==> src/rtl/mdu_pkg.sv <==
// Shared encodings and sizing for the iterative multiply/divide unit.
package mdu_pkg;

    localparam int MDU_WIDTH = 32;
    localparam int MDU_CNT_W = $clog2(MDU_WIDTH);

    localparam logic [1:0] S_IDLE = 2'd0;
    localparam logic [1:0] S_MULT = 2'd1;
    localparam logic [1:0] S_DIV  = 2'd2;
    localparam logic [1:0] S_DONE = 2'd3;

endpackage

==> src/rtl/mdu_sign_fix.sv <==
// Conditional two's-complement negate; used for operand magnitudes and result sign correction.
module mdu_sign_fix #(
    parameter int WIDTH = 32
) (
    input  logic [WIDTH-1:0] mag,
    input  logic             neg,
    output logic [WIDTH-1:0] res
);

    assign res = neg ? ((~mag) + WIDTH'(1)) : mag;

endmodule

==> src/rtl/mult_div_unit.sv <==
// Iterative shift-add multiplier / restoring divider with Hi/Lo result registers.
module mult_div_unit
    import mdu_pkg::*;
#(
    parameter int WIDTH = MDU_WIDTH,
    parameter int ITERS = WIDTH
) (
    input  logic             clk,
    input  logic             reset,
    input  logic [WIDTH-1:0] OpA,
    input  logic [WIDTH-1:0] OpB,
    input  logic             MultStart,
    input  logic             DivStart,
    input  logic             SignedOp,
    output logic [WIDTH-1:0] Hi,
    output logic [WIDTH-1:0] Lo,
    output logic             Busy,
    output logic             Done,
    output logic             DivZero
);

    localparam int CW = (ITERS > 1) ? $clog2(ITERS) : 1;
    localparam logic [CW-1:0] LAST = CW'(ITERS - 1);

    logic [1:0]         state;
    logic [CW-1:0]      cnt;
    logic [2*WIDTH-1:0] acc;
    logic [WIDTH-1:0]   opr;
    logic               neg_res;
    logic               neg_rem;

    logic [WIDTH-1:0]   mag_a;
    logic [WIDTH-1:0]   mag_b;
    logic [WIDTH:0]     psum;
    logic [WIDTH:0]     trial;
    logic [2*WIDTH-1:0] mul_next;
    logic [2*WIDTH-1:0] div_next;
    logic [2*WIDTH-1:0] prod_fix;
    logic [WIDTH-1:0]   quot_fix;
    logic [WIDTH-1:0]   rem_fix;

    mdu_sign_fix #(.WIDTH(WIDTH)) u_mag_a (
        .mag (OpA),
        .neg (SignedOp & OpA[WIDTH-1]),
        .res (mag_a)
    );

    mdu_sign_fix #(.WIDTH(WIDTH)) u_mag_b (
        .mag (OpB),
        .neg (SignedOp & OpB[WIDTH-1]),
        .res (mag_b)
    );

    // acc holds {partial product, remaining multiplier bits} for MULT and
    // {partial remainder, remaining dividend / quotient bits} for DIV.
    always_comb begin
        psum     = {1'b0, acc[2*WIDTH-1:WIDTH]} + (acc[0] ? {1'b0, opr} : '0);
        mul_next = {psum, acc[WIDTH-1:1]};
        trial    = {acc[2*WIDTH-1:WIDTH], acc[WIDTH-1]} - {1'b0, opr};
        div_next = trial[WIDTH] ? {acc[2*WIDTH-2:0], 1'b0}
                                : {trial[WIDTH-1:0], acc[WIDTH-2:0], 1'b1};
    end

    mdu_sign_fix #(.WIDTH(2*WIDTH)) u_prod_fix (
        .mag (mul_next),
        .neg (neg_res),
        .res (prod_fix)
    );

    mdu_sign_fix #(.WIDTH(WIDTH)) u_quot_fix (
        .mag (div_next[WIDTH-1:0]),
        .neg (neg_res),
        .res (quot_fix)
    );

    mdu_sign_fix #(.WIDTH(WIDTH)) u_rem_fix (
        .mag (div_next[2*WIDTH-1:WIDTH]),
        .neg (neg_rem),
        .res (rem_fix)
    );

    always_ff @(posedge clk or negedge reset) begin
        if (!reset) begin
            state   <= S_IDLE;
            cnt     <= '0;
            acc     <= '0;
            opr     <= '0;
            neg_res <= 1'b0;
            neg_rem <= 1'b0;
            Hi      <= '0;
            Lo      <= '0;
            DivZero <= 1'b0;
        end else begin
            case (state)
                S_IDLE: begin
                    if (MultStart || DivStart) begin
                        DivZero <= 1'b0;
                        cnt     <= '0;
                        neg_res <= SignedOp & (OpA[WIDTH-1] ^ OpB[WIDTH-1]);
                        neg_rem <= SignedOp & OpA[WIDTH-1];
                        if (MultStart) begin
                            state <= S_MULT;
                            opr   <= mag_a;
                            acc   <= {{WIDTH{1'b0}}, mag_b};
                        end else begin
                            state <= S_DIV;
                            opr   <= mag_b;
                            acc   <= {{WIDTH{1'b0}}, mag_a};
                        end
                    end
                end
                S_MULT: begin
                    acc <= mul_next;
                    cnt <= cnt + CW'(1);
                    if (cnt == LAST) begin
                        state    <= S_DONE;
                        {Hi, Lo} <= prod_fix;
                    end
                end
                S_DIV: begin
                    if (opr == '0) begin
                        state   <= S_DONE;
                        DivZero <= 1'b1;
                    end else begin
                        acc <= div_next;
                        cnt <= cnt + CW'(1);
                        if (cnt == LAST) begin
                            state <= S_DONE;
                            Hi    <= rem_fix;
                            Lo    <= quot_fix;
                        end
                    end
                end
                default: state <= S_IDLE;
            endcase
        end
    end

    assign Busy = (state == S_MULT) || (state == S_DIV);
    assign Done = (state == S_DONE);

endmodule

==> config.mk <==
export PLATFORM = ihp-sg13g2
export DESIGN_NAME = mult_div_unit
export DESIGN_NICKNAME = d
export VERILOG_FILES = /design/src/rtl/mdu_pkg.sv /design/src/rtl/mdu_sign_fix.sv /design/src/rtl/mult_div_unit.sv
export SDC_FILE = /design/constraint.sdc
export NUM_CORES = 1
export LEC_CHECK = 0
export ABC_CLOCK_PERIOD_IN_PS = 7320
export BUFFER_PORTS_ARGS = -buffer_cell sg13g2_buf_4
export CORE_UTILIZATION = 50
export CTS_CLUSTER_DIAMETER = 100
export CTS_CLUSTER_SIZE = 4
export DETAILED_ROUTE_END_ITERATION = 10
export PLACE_DENSITY_LB_ADDON = 0.2
export REMOVE_ABC_BUFFERS = 1
export SLEW_MARGIN = 20
export SYNTH_ARGS = -nofsm -noshare
export SYNTH_HDL_FRONTEND = slang
export SYNTH_SLANG_ARGS = --single-unit
==> constraint.sdc <==
create_clock -name clk -period 7.32 [get_ports clk]
set_input_delay 0 -clock clk [delete_from_list [all_inputs] [get_ports clk]]
set_output_delay 0 -clock clk [all_outputs]
set_load 0.02 [all_outputs]
==> results of run 1 <==
-- cell families (layout without fill, tap and decap cells) --
logic type / count (synthesis) / after routing
AOI/OAI and AO/OA: 756 / 756
xor gates and xnor gates: 303 / 303
buffers and inverters: 464 / 615
DFF: 170 / 170
muxes: 54 / 54
and+or+nand+nor: 1141 / 1141
-- final cells by class --
cell class / instances / area [sq um] / area share, %
clock buffers: 49 / 1500 / 3.98
inverters: 107 / 608 / 1.61
multi-input cells: 2254 / 22700 / 60.0
clock inverters: 10 / 54.4 / 0.144
repair buffers: 449 / 4630 / 12.2
flip-flops and latches: 170 / 8330 / 22.0
-- power groups by stage --
| stage | Combinational [mW] | Clock [mW] | Sequential, mW |
|---|---|---|---|
| floorplan | 3.67 | 0 | 2.40 |
| global placement | 5.23 | 0 | 2.25 |
| detailed placement | 5.32 | 0 | 2.26 |
| CTS | 5.38 | 1.00 | 2.26 |
| global route | 6.00 | 1.05 | 2.31 |
| finish | 5.46 | 0.993 | 2.26 |
-- sequential cells by signal, indices dropped and copies added (netlist names) --
name,count
state,2
DivZero,1
Hi,32
opr,32
Lo,32
acc,64
neg_res,1
neg_rem,1
cnt,5
-- tightest hold or removal path, delay by kind of cell --
kind | cells | cell delay, ps
AOI/OAI and AO/OA | 2 | 190
xor gates and xnor gates | 1 | 80
buffers and inverters | 1 | 70
-- metrics by stage --
stage | TNS, ps | setup slack [ps] | utilization [%]
after global routing | 0 | 2770 | 54.9
after global placement | 0 | 3350 | 51.6
after detailed placement | 0 | 3240 | 51.6
final | 0 | 3170 | 54.9
after floorplan | -96520 | -1550 | -
after CTS | 0 | 3240 | 54.9
-- cell usage after synthesis (2+ instances only) --
library cell,instances
a21oi_2,2
nor4_1,37
xnor2_1,204
or4_1,17
dfrbpq_1,170
and3_1,20
nand2_2,2
or3_1,25
inv_1,95
inv_2,11
a22oi_1,43
nand3_1,61
a21oi_1,209
nor3_1,41
and4_1,14
or2_1,34
buf_1,230
nor2b_1,44
a221oi_1,68
o21ai_1,388
nand2b_1,52
buf_8,25
buf_4,41
nor2b_2,5
nand3b_1,15
nand2_1,414
nand4_1,40
a21o_2,2
nor3_2,3
nor2_1,254
nor2_2,2
nor4_2,8
and2_1,51
xor2_1,99
mux2_1,54
a21o_1,44
buf_2,61
-- final timing paths --
check | end | cells past startpoint | slack (ps) | start
setup / recovery | Hi[30] | 17 | 3170 | opr[4]
hold reg to reg | Hi[26] | 2 | 280 | Hi[26]
min in group asynchronous | Lo[4] | 2 | 170 | reset
hold / removal | opr[21] | 4 | 7 | OpA[21]
setup reg to reg | Hi[30] | 17 | 3170 | opr[4]
max in group asynchronous | opr[14] | 8 | 5660 | reset
-- cells in the final DEF, fill, tap and decap left out, types with 16 or more instances in the layout --
cell           synthesis  final
or4_1                 17     17
or3_1                 25     25
nand4_1               40     40
dlygate4sd3_1          0     43
xnor2_1              204    204
a221oi_1              68     68
o21ai_1              388    388
a22oi_1               43     43
or2_1                 34     34
buf_16                 0     16
inv_1                 95    105
nor2_1               254    254
nand3_1               61     61
nand2b_1              52     52
buf_8                 25     33
and3_1                20     20
buf_4                 41    135
mux2_1                54     54
buf_1                230    271
nor4_1                37     37
nand2_1              414    414
a21o_1                44     44
dfrbpq_1             170    170
nor2b_1               44     44
xor2_1                99     99
a21oi_1              209    209
and2_1                51     51
nor3_1                41     41
-- routing by layer --
metal   track usage (%)  vias to the layer above
Metal1                -                    10100
Metal2             29.8                     9572
Metal3             20.4                      815
Metal4            0.641                        4
Metal5                0                        -
==> key figures, run 1 <==
Layout
  – Area Overhead vs Synth: 7.93%
  – Nets@finish: 3100
  – Antenna fix cells: 0
  – Layout cell share with drive strength beyond 1: under 10%
  – Post-route cell area: 37800 sq um
  – Cell Count, Final, Fillers Out: 3039
  – Fill cells: 4076

Logic synthesis
  – Sequential share of the synthesized area: 23.8%
  – Simple-Gate Fraction of Synth Area: 28.0%
  – Largest area contributor in the netlist: dfrbpq_1
  – Compound-Gate Fraction of Synth Area: a little over a fifth
  – Synth warnings: 1
  – Ys flop type: dfrbpq_1
  – Post-Synthesis Cell Area: 35000 sq um
  – Largest family of logic cells by synthesized area: simple AND/OR/NAND/NOR gates
  – Post-synth top area share: between 20% and 30%
  – Mapped Cells: 2888
  – Post-synthesis xor/xnor area fraction: about an eighth
  – Synth top area cells: dfrbpq_1, o21ai_1, nand2_1
  – Synthesized flop and latch total: between 150 and 200
  – Post-synthesis mux area share: 2.80%
  – Library cells used by synthesis: 40
  – Mapped Avg Cell Area: 12.1 sq um

Detailed routing
  – Vias: 20500
  – Drt first-iter violations: 1568
  – WL Metal2: roughly 42 mm
  – Final wirelength: between 80 and 90 mm
  – WL Metal3: 39.5 mm
  – Highest routed layer: Metal5
  – Post-route ant nets: 0
  – # DRC: 0
  – Vias per cell: 6.75
  – DR WL Metal4: approximately 5.5 mm
  – WL per Instance: ~29 um
  – Drt first pass iters: 5

Pwr
  – Clock share of power: 11.4%
  – Pleak: 2130 nW
  – Pwr Total: 8.71 mW
  – P per Cell Area: 230 nW/um^2
  – Sw frac: 45.9%
  – Switching power: roughly 4 mW
  – Power Internal: roughly 4.7 mW
  – Logic pwr share: 62.7%
  – Max rail drop VDD: about 5600 uV
  – Seq pwr share: 25.9%

Timing
  – Min Tclk post-route: about 4200 ps
  – Fmax: 0.241 GHz
  – RSZ-0062 raised after global routing: no
  – Max-fanout violation count: 1
  – Final-report hold violation count: 0
  – Final setup violation count: 0
  – Fin Hold WS: 7.10 ps
  – Worst-margin pin slew: 600 ps
  – Headroom to the max-slew limit: 76.1%
  – Worst Skew: roughly 12 ps
  – Slew Viols, Final: 0
  – Tcrit/Tclk final: 56.7%

Setup path
  – Slowest Stage Delay on Critical Path: between 400 and 500 ps
  – Slowest cell on crit path: a221oi_1
  – CP delay by family, top: simple AND/OR/NAND/NOR gates
  – CP Cell Sequence: buf_1 > nor2b_2 > nor2_1 > a221oi_1 > a21o_1 > nand2_1 > a221oi_1 > buf_1 > nand2_2 > xor2_1 > nand4_1 > nor4_2 > nand4_1 > o21ai_1 > xnor2_1 > mux2_1 > mux2_1
  – Crit path capture type: flip-flop
  – Crit path max fanout: 8
  – Buf+Inv Stages, Crit Path: 2
  – Crit path kind: flip-flop to flip-flop
  – CP arrival: 4420 ps
  – CP required: 7590 ps
  – Startpoint types: flip-flop

Global routing
  – Vias in the first global route: between 15000 and 20000
  – Initial antenna violation count: 0
  – Largest net degree at the start of global routing: 17
  – GRT overflow: 0
  – Overall Global Routing Usage: approximately 12%
  – First-pass GRT wire length: 134 mm

Place
  – PortBufs: between 100 and 150
  – Placed instance area: 35600 sq um
  – DP Wirelength: 70.9 mm
  – Dpl cells: slightly below 3000
  – RePlAce Congestion: 0.576

Floorplanning
  – Row count: 69
  – Core area: roughly 70000 sq um
  – Die area: ~90000 sq um
  – I/O Pins: around 140
  – N_taps: 0
  – Die H: 300 um
  – Die extent in x: 300 um
  – Initial Util: 50.9%

Status
  – Failing checks: fanout limit
  – Outcome: finished, violations left

Clocking
  – Root buffer cell: buf_8
  – Post-CTS setup buffer count: 0
  – CTS tree: done
  – CTS Sinks: 170
  – # resized after CTS: 0
  – Clock-pin slew on the worst setup and hold paths: 30 ps
  – CTS Hold Bufs: 43
  – Clock Latency Late Sink: around 390 ps
  – Cts bufs inserted: a little under 50
  – CTS H-tree lvls: 5
  – Clk buf depth: 3

Hold path
  – Worst min-delay path class: input port to flip-flop

Run
  – Max-cap violations: 0
Note: power is estimated with default switching activity, not from simulation.
==> inputs of run 2 (changes only) <==
--- a/config.mk
+++ b/config.mk
@@ -5,7 +5,7 @@
 export SDC_FILE = /design/constraint.sdc
 export NUM_CORES = 1
 export LEC_CHECK = 0
-export ABC_CLOCK_PERIOD_IN_PS = 7320
+export ABC_CLOCK_PERIOD_IN_PS = 4170
 export BUFFER_PORTS_ARGS = -buffer_cell sg13g2_buf_4
 export CORE_UTILIZATION = 50
 export CTS_CLUSTER_DIAMETER = 100
==> constraint.sdc (replaced) <==
create_clock -name clk -period 4.17 [get_ports clk]
set_input_delay 0 -clock clk [delete_from_list [all_inputs] [get_ports clk]]
set_output_delay 0 -clock clk [all_outputs]
set_load 0.02 [all_outputs]
==> run 2 against run 1 <==
  * The run still ends with fanout limit unresolved
  * Count of clock-buffer cells in the layout did not move
  * Clock skew shrank 3.3 ps
  * Critical path type unchanged
  * Cell area grew 0.12%
  * Maximum frequency increased by 7.2%
  * Core utilization rose by 0.069 points
  * Routed wire length increased by 1.6%
  * Final cell count grew 0.16%
  * Worst setup slack worse by 2900 ps
  * Via count is 1.5% higher
  * Clock power is 77% higher
==> key figures, run 2 (same netlist as run 1, synthesis figures left out) <==
Global routing
  – Largest net degree at the start of global routing: 17 (unchanged)
  – Vias in the first global route: 19900 (+0.74%)
  – First-pass GRT wire length: 136 mm (+1.7%)
  – GRT overflow: 0 (unchanged)
  – Overall Global Routing Usage: 12.7% (+0.24 points)
  – Initial antenna violation count: 0 (unchanged)

Clocking
  – Cts bufs inserted: 49 (unchanged)
  – CTS tree: done
  – Clock Latency Late Sink: 390 ps (about the same)
  – Clk buf depth: 3 (unchanged)
  – Clock-pin slew on the worst setup and hold paths: 30 ps (about the same)
  – CTS H-tree lvls: 5 (unchanged)
  – CTS Sinks: 170 (unchanged)
  – # resized after CTS: 0 (unchanged)
  – Root buffer cell: buf_8

Timing
  – Slew Viols, Final: 0 (unchanged)
  – RSZ-0062 raised after global routing: no
  – Fmax: 0.258 GHz (+7.2%)
  – Max-fanout violation count: 1 (unchanged)
  – Headroom to the max-slew limit: 76.6% (+0.53 points)
  – Setup TNS: 0 ps (unchanged)
  – Tcrit/Tclk final: 92.9% (+36 points)
  – Final setup violation count: 0 (unchanged)
  – Worst-margin pin slew: 587 ps (-13.2 ps)
  – Min Tclk post-route: 3870 ps (-280 ps)
  – Final-report hold violation count: 0 (unchanged)
  – Worst Skew: 8.77 ps (-3.26 ps)
  – Worst setup margin: 298 ps (-2870 ps)

Floorplanning
  – I/O Pins: 136 (unchanged)
  – Die area: 89800 sq um (unchanged)
  – Row count: 69 (unchanged)
  – N_taps: 0 (unchanged)
  – Initial Util: 50.9% (unchanged)
  – Core area: 68900 sq um (unchanged)
  – Die extent in x: 300 um (unchanged)
  – Die H: 300 um (unchanged)

Layout
  – Fill cells: 4038 (-0.93%)
  – Max reg flops: 64 (unchanged)
  – Cell Count, Final, Fillers Out: 3044 (+0.16%)
  – Area Overhead vs Synth: 8.07%
  – Commonest non-fill, non-tap cell in the layout: nand2_1
  – Most frequent cells in the layout: nand2_1, o21ai_1, buf_1, nor2_1, a21oi_1
  – Layout cell share with drive strength beyond 1: 7.46% (+0.15 points)
  – Antenna fix cells: 0 (unchanged)
  – Biggest register: acc
  – Nets@finish: 3105 (+0.16%)
  – Fin util: 55.0% (+0.069 points)

Place
  – DP Wirelength: 71.7 mm (+1.1%)
  – PortBufs: 135 (unchanged)
  – RePlAce Congestion: 0.578 (+0.36%)
  – Worst setup slack after placement: 307 ps (-2930 ps)
  – Dpl cells: 2943 (+0.20%)

Status
  – Failing checks: fanout limit
  – Outcome: finished, violations left

Detailed routing
  – Drt first pass iters: 5 (unchanged)
  – Drt first-iter violations: 1723 (+9.9%)
  – Vias: 20800 (+1.5%)
  – Post-route ant nets: 0 (unchanged)
  – WL per Instance: 29.1 um (+1.4%)
  – Final wirelength: 88.6 mm (+1.6%)
  – # DRC: 0 (unchanged)
  – Vias per cell: 6.84 (+1.4%)

Setup path
  – CP arrival: 4120 ps (-300 ps)
  – Crit path max fanout: 8 (unchanged)
  – CP required: 4420 ps (-3170 ps)
  – Crit path capture type: flip-flop
  – Crit path kind: flip-flop to flip-flop
  – FF-to-FF setup slack: 300 ps (-2870 ps)
  – Startpoint types: flip-flop

Pwr
  – P per Cell Area: 406 nW/um^2 (+76%)
  – Pwr Total: 15.4 mW (+76%)
  – Pleak: 2140 nW (+0.33%)
  – Max rail drop VDD: 22100 uV (+300%)

Hold path
  – Worst min-delay path class: input port to flip-flop

Run
  – Max-cap violations: 0 (unchanged)
run 2: changes by cell type in the layout (fill, tap and decap cells not counted):
cell	change
buf_1	+2
buf_4	+1
dlygate4sd3_1	-2
buf_8	+1
buf_2	+3
run 2: power breakdown:
group | total, mW | switching (mW) | internal (mW)
Clock | 1.76 | 0.608 | 1.15
Combinational | 9.64 | 5.80 | 3.84
Sequential | 3.96 | 0.668 | 3.29
Total | 15.4 | 7.08 | 8.28
run 2: final timing paths:
path                       startpoint      end  depth (start not counted)
max in group asynchronous       reset   Hi[16]                          6
setup reg to reg               acc[0]   Hi[31]                         18
hold reg to reg                 Lo[6]    Lo[6]                          2
min in group asynchronous       reset   acc[5]                          2
hold / removal                OpB[15]  opr[15]                          5
setup / recovery               acc[0]   Hi[31]                         18
run 2: metal layers:
layer | up-vias | GRT usage (%) | wire length [um]
Metal5 | - | 0 | 76
Metal3 | 924 | 21.0 | 40800
Metal2 | 9755 | 30.2 | 41600
Metal1 | 10100 | - | -
Metal4 | 13 | 0.612 | 6090
run 2: through the flow:
stage	hold WS, ps	instance area, sq um
2_1_floorplan	97.0	31600
3_3_place_gp	215	35600
3_5_place_dp	223	35600
4_1_cts	3.75	37800
5_1_grt	22.5	37900
6_report	37.6	37900
run 2: timing repair:
item,CTS,global route
setup buffers,0,1
hold buffers,41,0
setup endpoints to repair,0,2
endpoints found under the hold margin,31,0
run 2: cell type report:
type,count,area (sq um),area share (%)
sequential,170,8330,22.0
clock inverter,10,54.4,0.144
timing repair buffer,454,4680,12.4
clock buffer,49,1500,3.97
inverter,107,608,1.61
multi-input combinational,2254,22700,59.9
run 2: worst max-delay path, stage by stage (launching register included):
cell	delay (ps)
dfrbpq_1	310
buf_1	220
buf_1	190
and2_1	180
xnor2_1	150
nor4_1	360
and3_1	200
a22oi_1	120
o21ai_1	400
xnor2_1	250
or4_1	240
nor4_1	200
a21oi_2	160
a21o_1	180
or4_1	190
o21ai_1	110
xor2_1	80
mux2_1	120
o21ai_1	70
==> inputs of run 3 (changes only) <==
--- a/config.mk
+++ b/config.mk
@@ -7,6 +7,7 @@
 export LEC_CHECK = 0
 export ABC_CLOCK_PERIOD_IN_PS = 4170
 export BUFFER_PORTS_ARGS = -buffer_cell sg13g2_buf_4
+export CORE_MARGIN = 30
 export CORE_UTILIZATION = 50
 export CTS_CLUSTER_DIAMETER = 100
 export CTS_CLUSTER_SIZE = 4
==> run 3 against run 2 <==
  * The flow still finishes with violations (fanout limit)
  * Count of clock-buffer cells in the layout stayed put
  * Sequential power hardly changed
  * Power is 0.12% higher
  * Die area is 17% higher
  * Non-clock buffer count is 6 higher
==> key figures, run 3 (same netlist as run 1, synthesis figures left out) <==
Detailed routing
  – Final wirelength: 90.3 mm (+1.9%)
  – Post-route ant nets: 0 (unchanged)
  – Vias: 20700 (-0.68%)
  – Drt first pass iters: 5 (unchanged)
  – WL per Instance: 29.6 um (+1.7%)
  – Drt first-iter violations: 1472 (-15%)
  – # DRC: 0 (unchanged)
  – DR WL Metal4: 5.87 mm (-3.6%)
  – Vias per cell: 6.78 (-0.87%)
  – WL Metal3: 41.4 mm (+1.3%)
  – WL Metal2: 42.9 mm (+3.1%)
  – Highest routed layer: Metal5

Hold path
  – Hold Path Origin: OpB[15]
  – Worst min-delay path class: input port to flip-flop
  – Hold Path End: opr[15]
  – Worst Hold Path Cells: 5 (unchanged)

Floorplanning
  – Die area: 105000 sq um (+17%)
  – Core area: 68900 sq um (unchanged)
  – Row count: 69 (unchanged)
  – Die H: 325 um (+8.3%)
  – Die extent in x: 325 um (+8.3%)
  – I/O Pins: 136 (unchanged)
  – N_taps: 0 (unchanged)
  – Initial Util: 50.9% (unchanged)

Clocking
  – Post-CTS setup buffer count: 0 (unchanged)
  – CTS Hold Bufs: 44 (+7.3%)
  – Clock-pin slew on the worst setup and hold paths: 30 ps (about the same)
  – Cts bufs inserted: 49 (unchanged)
  – Clock Latency Late Sink: 390 ps (about the same)
  – # resized after CTS: 0 (unchanged)
  – CTS tree: done
  – CTS H-tree lvls: 5 (unchanged)
  – CTS Sinks: 170 (unchanged)
  – Clk buf depth: 3 (unchanged)
  – Root buffer cell: buf_8

Setup path
  – CP arrival: 4120 ps (about the same)
  – Critical R2R Capture: Hi[30]
  – Slowest cell on crit path: nor4_2
  – CP Cell Sequence: buf_2 > xnor2_1 > nand4_1 > nor3_2 > nor2_1 > a21o_1 > a21o_2 > a221oi_1 > buf_2 > nand2_2 > xor2_1 > nand4_1 > nor4_2 > nand4_1 > o21ai_1 > xnor2_1 > mux2_1 > mux2_1
  – Slowest Stage Delay on Critical Path: 430 ps (+30 ps)
  – Buf+Inv Stages, Crit Path: 2 (unchanged)
  – Startpoint types: flip-flop
  – CP delay by family, top: simple AND/OR/NAND/NOR gates
  – Crit path kind: flip-flop to flip-flop
  – CP most frequent cell: nand4_1
  – Crit path capture type: flip-flop
  – CP required: 4430 ps (about the same)
  – Reg-to-Reg Start: opr[10]
  – Crit path max fanout: 8 (unchanged)
  – FF-to-FF path depth: 18 (unchanged)
  – FF-to-FF setup slack: 310 ps (+20 ps)

Timing
  – Max-fanout violation count: 1 (unchanged)
  – Min Tclk post-route: 3860 ps (-15.0 ps)
  – Worst-margin pin slew: 581 ps (-5.89 ps)
  – Tcrit/Tclk final: 92.5% (-0.36 points)
  – Worst Skew: 11.4 ps (+2.61 ps)
  – Final setup violation count: 0 (unchanged)
  – Worst setup margin: 313 ps (+15.0 ps)
  – RSZ-0062 raised after global routing: no
  – Headroom to the max-slew limit: 76.8% (+0.24 points)
  – Final-report hold violation count: 0 (unchanged)
  – Slew Viols, Final: 0 (unchanged)
  – Fmax: 0.259 GHz (+0.39%)

Global routing
  – GRT overflow: 0 (unchanged)
  – Overall Global Routing Usage: 10.8% (-1.9 points)
  – First-pass GRT wire length: 137 mm (+0.62%)
  – Initial antenna violation count: 0 (unchanged)
  – Largest net degree at the start of global routing: 17 (unchanged)
  – Vias in the first global route: 19800 (-0.74%)

Layout
  – Post-route cell area: 37900 sq um (+0.13%)
  – Most frequent cells in the layout: nand2_1, o21ai_1, buf_1, nor2_1, a21oi_1
  – Register area: 8330 sq um (unchanged)
  – Antenna fix cells: 0 (unchanged)
  – Max reg flops: 64 (unchanged)
  – Area Overhead vs Synth: 8.21%
  – Fill cells: 3980 (-1.4%)
  – Nets@finish: 3111 (+0.19%)
  – Layout cell share with drive strength beyond 1: 7.41% (-0.047 points)
  – Biggest register: acc
  – Commonest non-fill, non-tap cell in the layout: nand2_1
  – Footprint of the multi-input gates: 22700 sq um (unchanged)

Status
  – Outcome: finished, violations left
  – Failing checks: fanout limit

Place
  – PortBufs: 135 (unchanged)
  – Worst setup slack after placement: 395 ps (+88.4 ps)
  – DP Wirelength: 73.8 mm (+2.9%)
  – RePlAce Congestion: 0.558 (-3.5%)
  – Placed instance area: 35600 sq um (about the same)

Pwr
  – Pleak: 2140 nW (+0.18%)
  – Max rail drop VDD: 9020 uV (-59%)
  – P per Cell Area: 406 nW/um^2 (about the same)

Run
  – Max-cap violations: 0 (unchanged)
==> run 3: how the worst max path moves through the flow <==
| stage | cells past startpoint | startpoint | slack [ps] | endpoint |
|---|---|---|---|---|
| after global routing | 20 | opr[10] | 9 | Hi[30] |
| final | 18 | opr[10] | 310 | Hi[30] |
| after detailed placement | 20 | opr[10] | 400 | Hi[30] |
| after floorplan | 6 | state[1] | -4700 | Hi[16] |
| after global placement | 20 | opr[10] | 490 | Hi[30] |
| after CTS | 20 | opr[10] | 380 | Hi[30] |
==> run 3: layout make-up <==
class                      count  area share [%]
timing repair buffer         460            12.5
inverter                     107            1.60
multi-input combinational   2254            59.9
clock inverter                10           0.144
clock buffer                  49            3.97
sequential                   170            22.0
==> run 3: through the flow <==
stage / hold slack (ps) / cells / util (%) / total power, mW / TNS (ps)
floorplan: 97.0 / 2531 / - / 10.7 / -452480
global placement: 225 / 2947 / 51.7 / 13.2 / 0
detailed placement: 222 / 2947 / 51.7 / 13.4 / 0
CTS: 1.05 / 3050 / 55.1 / 15.2 / 0
global route: 7.07 / 3050 / 55.1 / 16.5 / 0
finish: 39.2 / 3050 / 55.1 / 15.4 / 0
==> run 3: per-layer routing <==
layer	vias up	track usage, %
Metal5	-	0
Metal2	9615	25.5
Metal3	910	17.9
Metal1	10100	-
Metal4	17	0.596
==> run 3: tightest hold or removal path, stage by stage <==
cell and delay (ps):
buf_4 70, xnor2_1 150, nor2_1 50, a21oi_1 50, o21ai_1 60
==> run 3: power breakdown <==
| part | total, mW | internal (mW) | switching, mW |
|---|---|---|---|
| clock network | 1.76 | 1.15 | 0.606 |
| registers | 3.93 | 3.29 | 0.636 |
| logic | 9.70 | 3.85 | 5.85 |
| total | 15.4 | 8.29 | 7.09 |
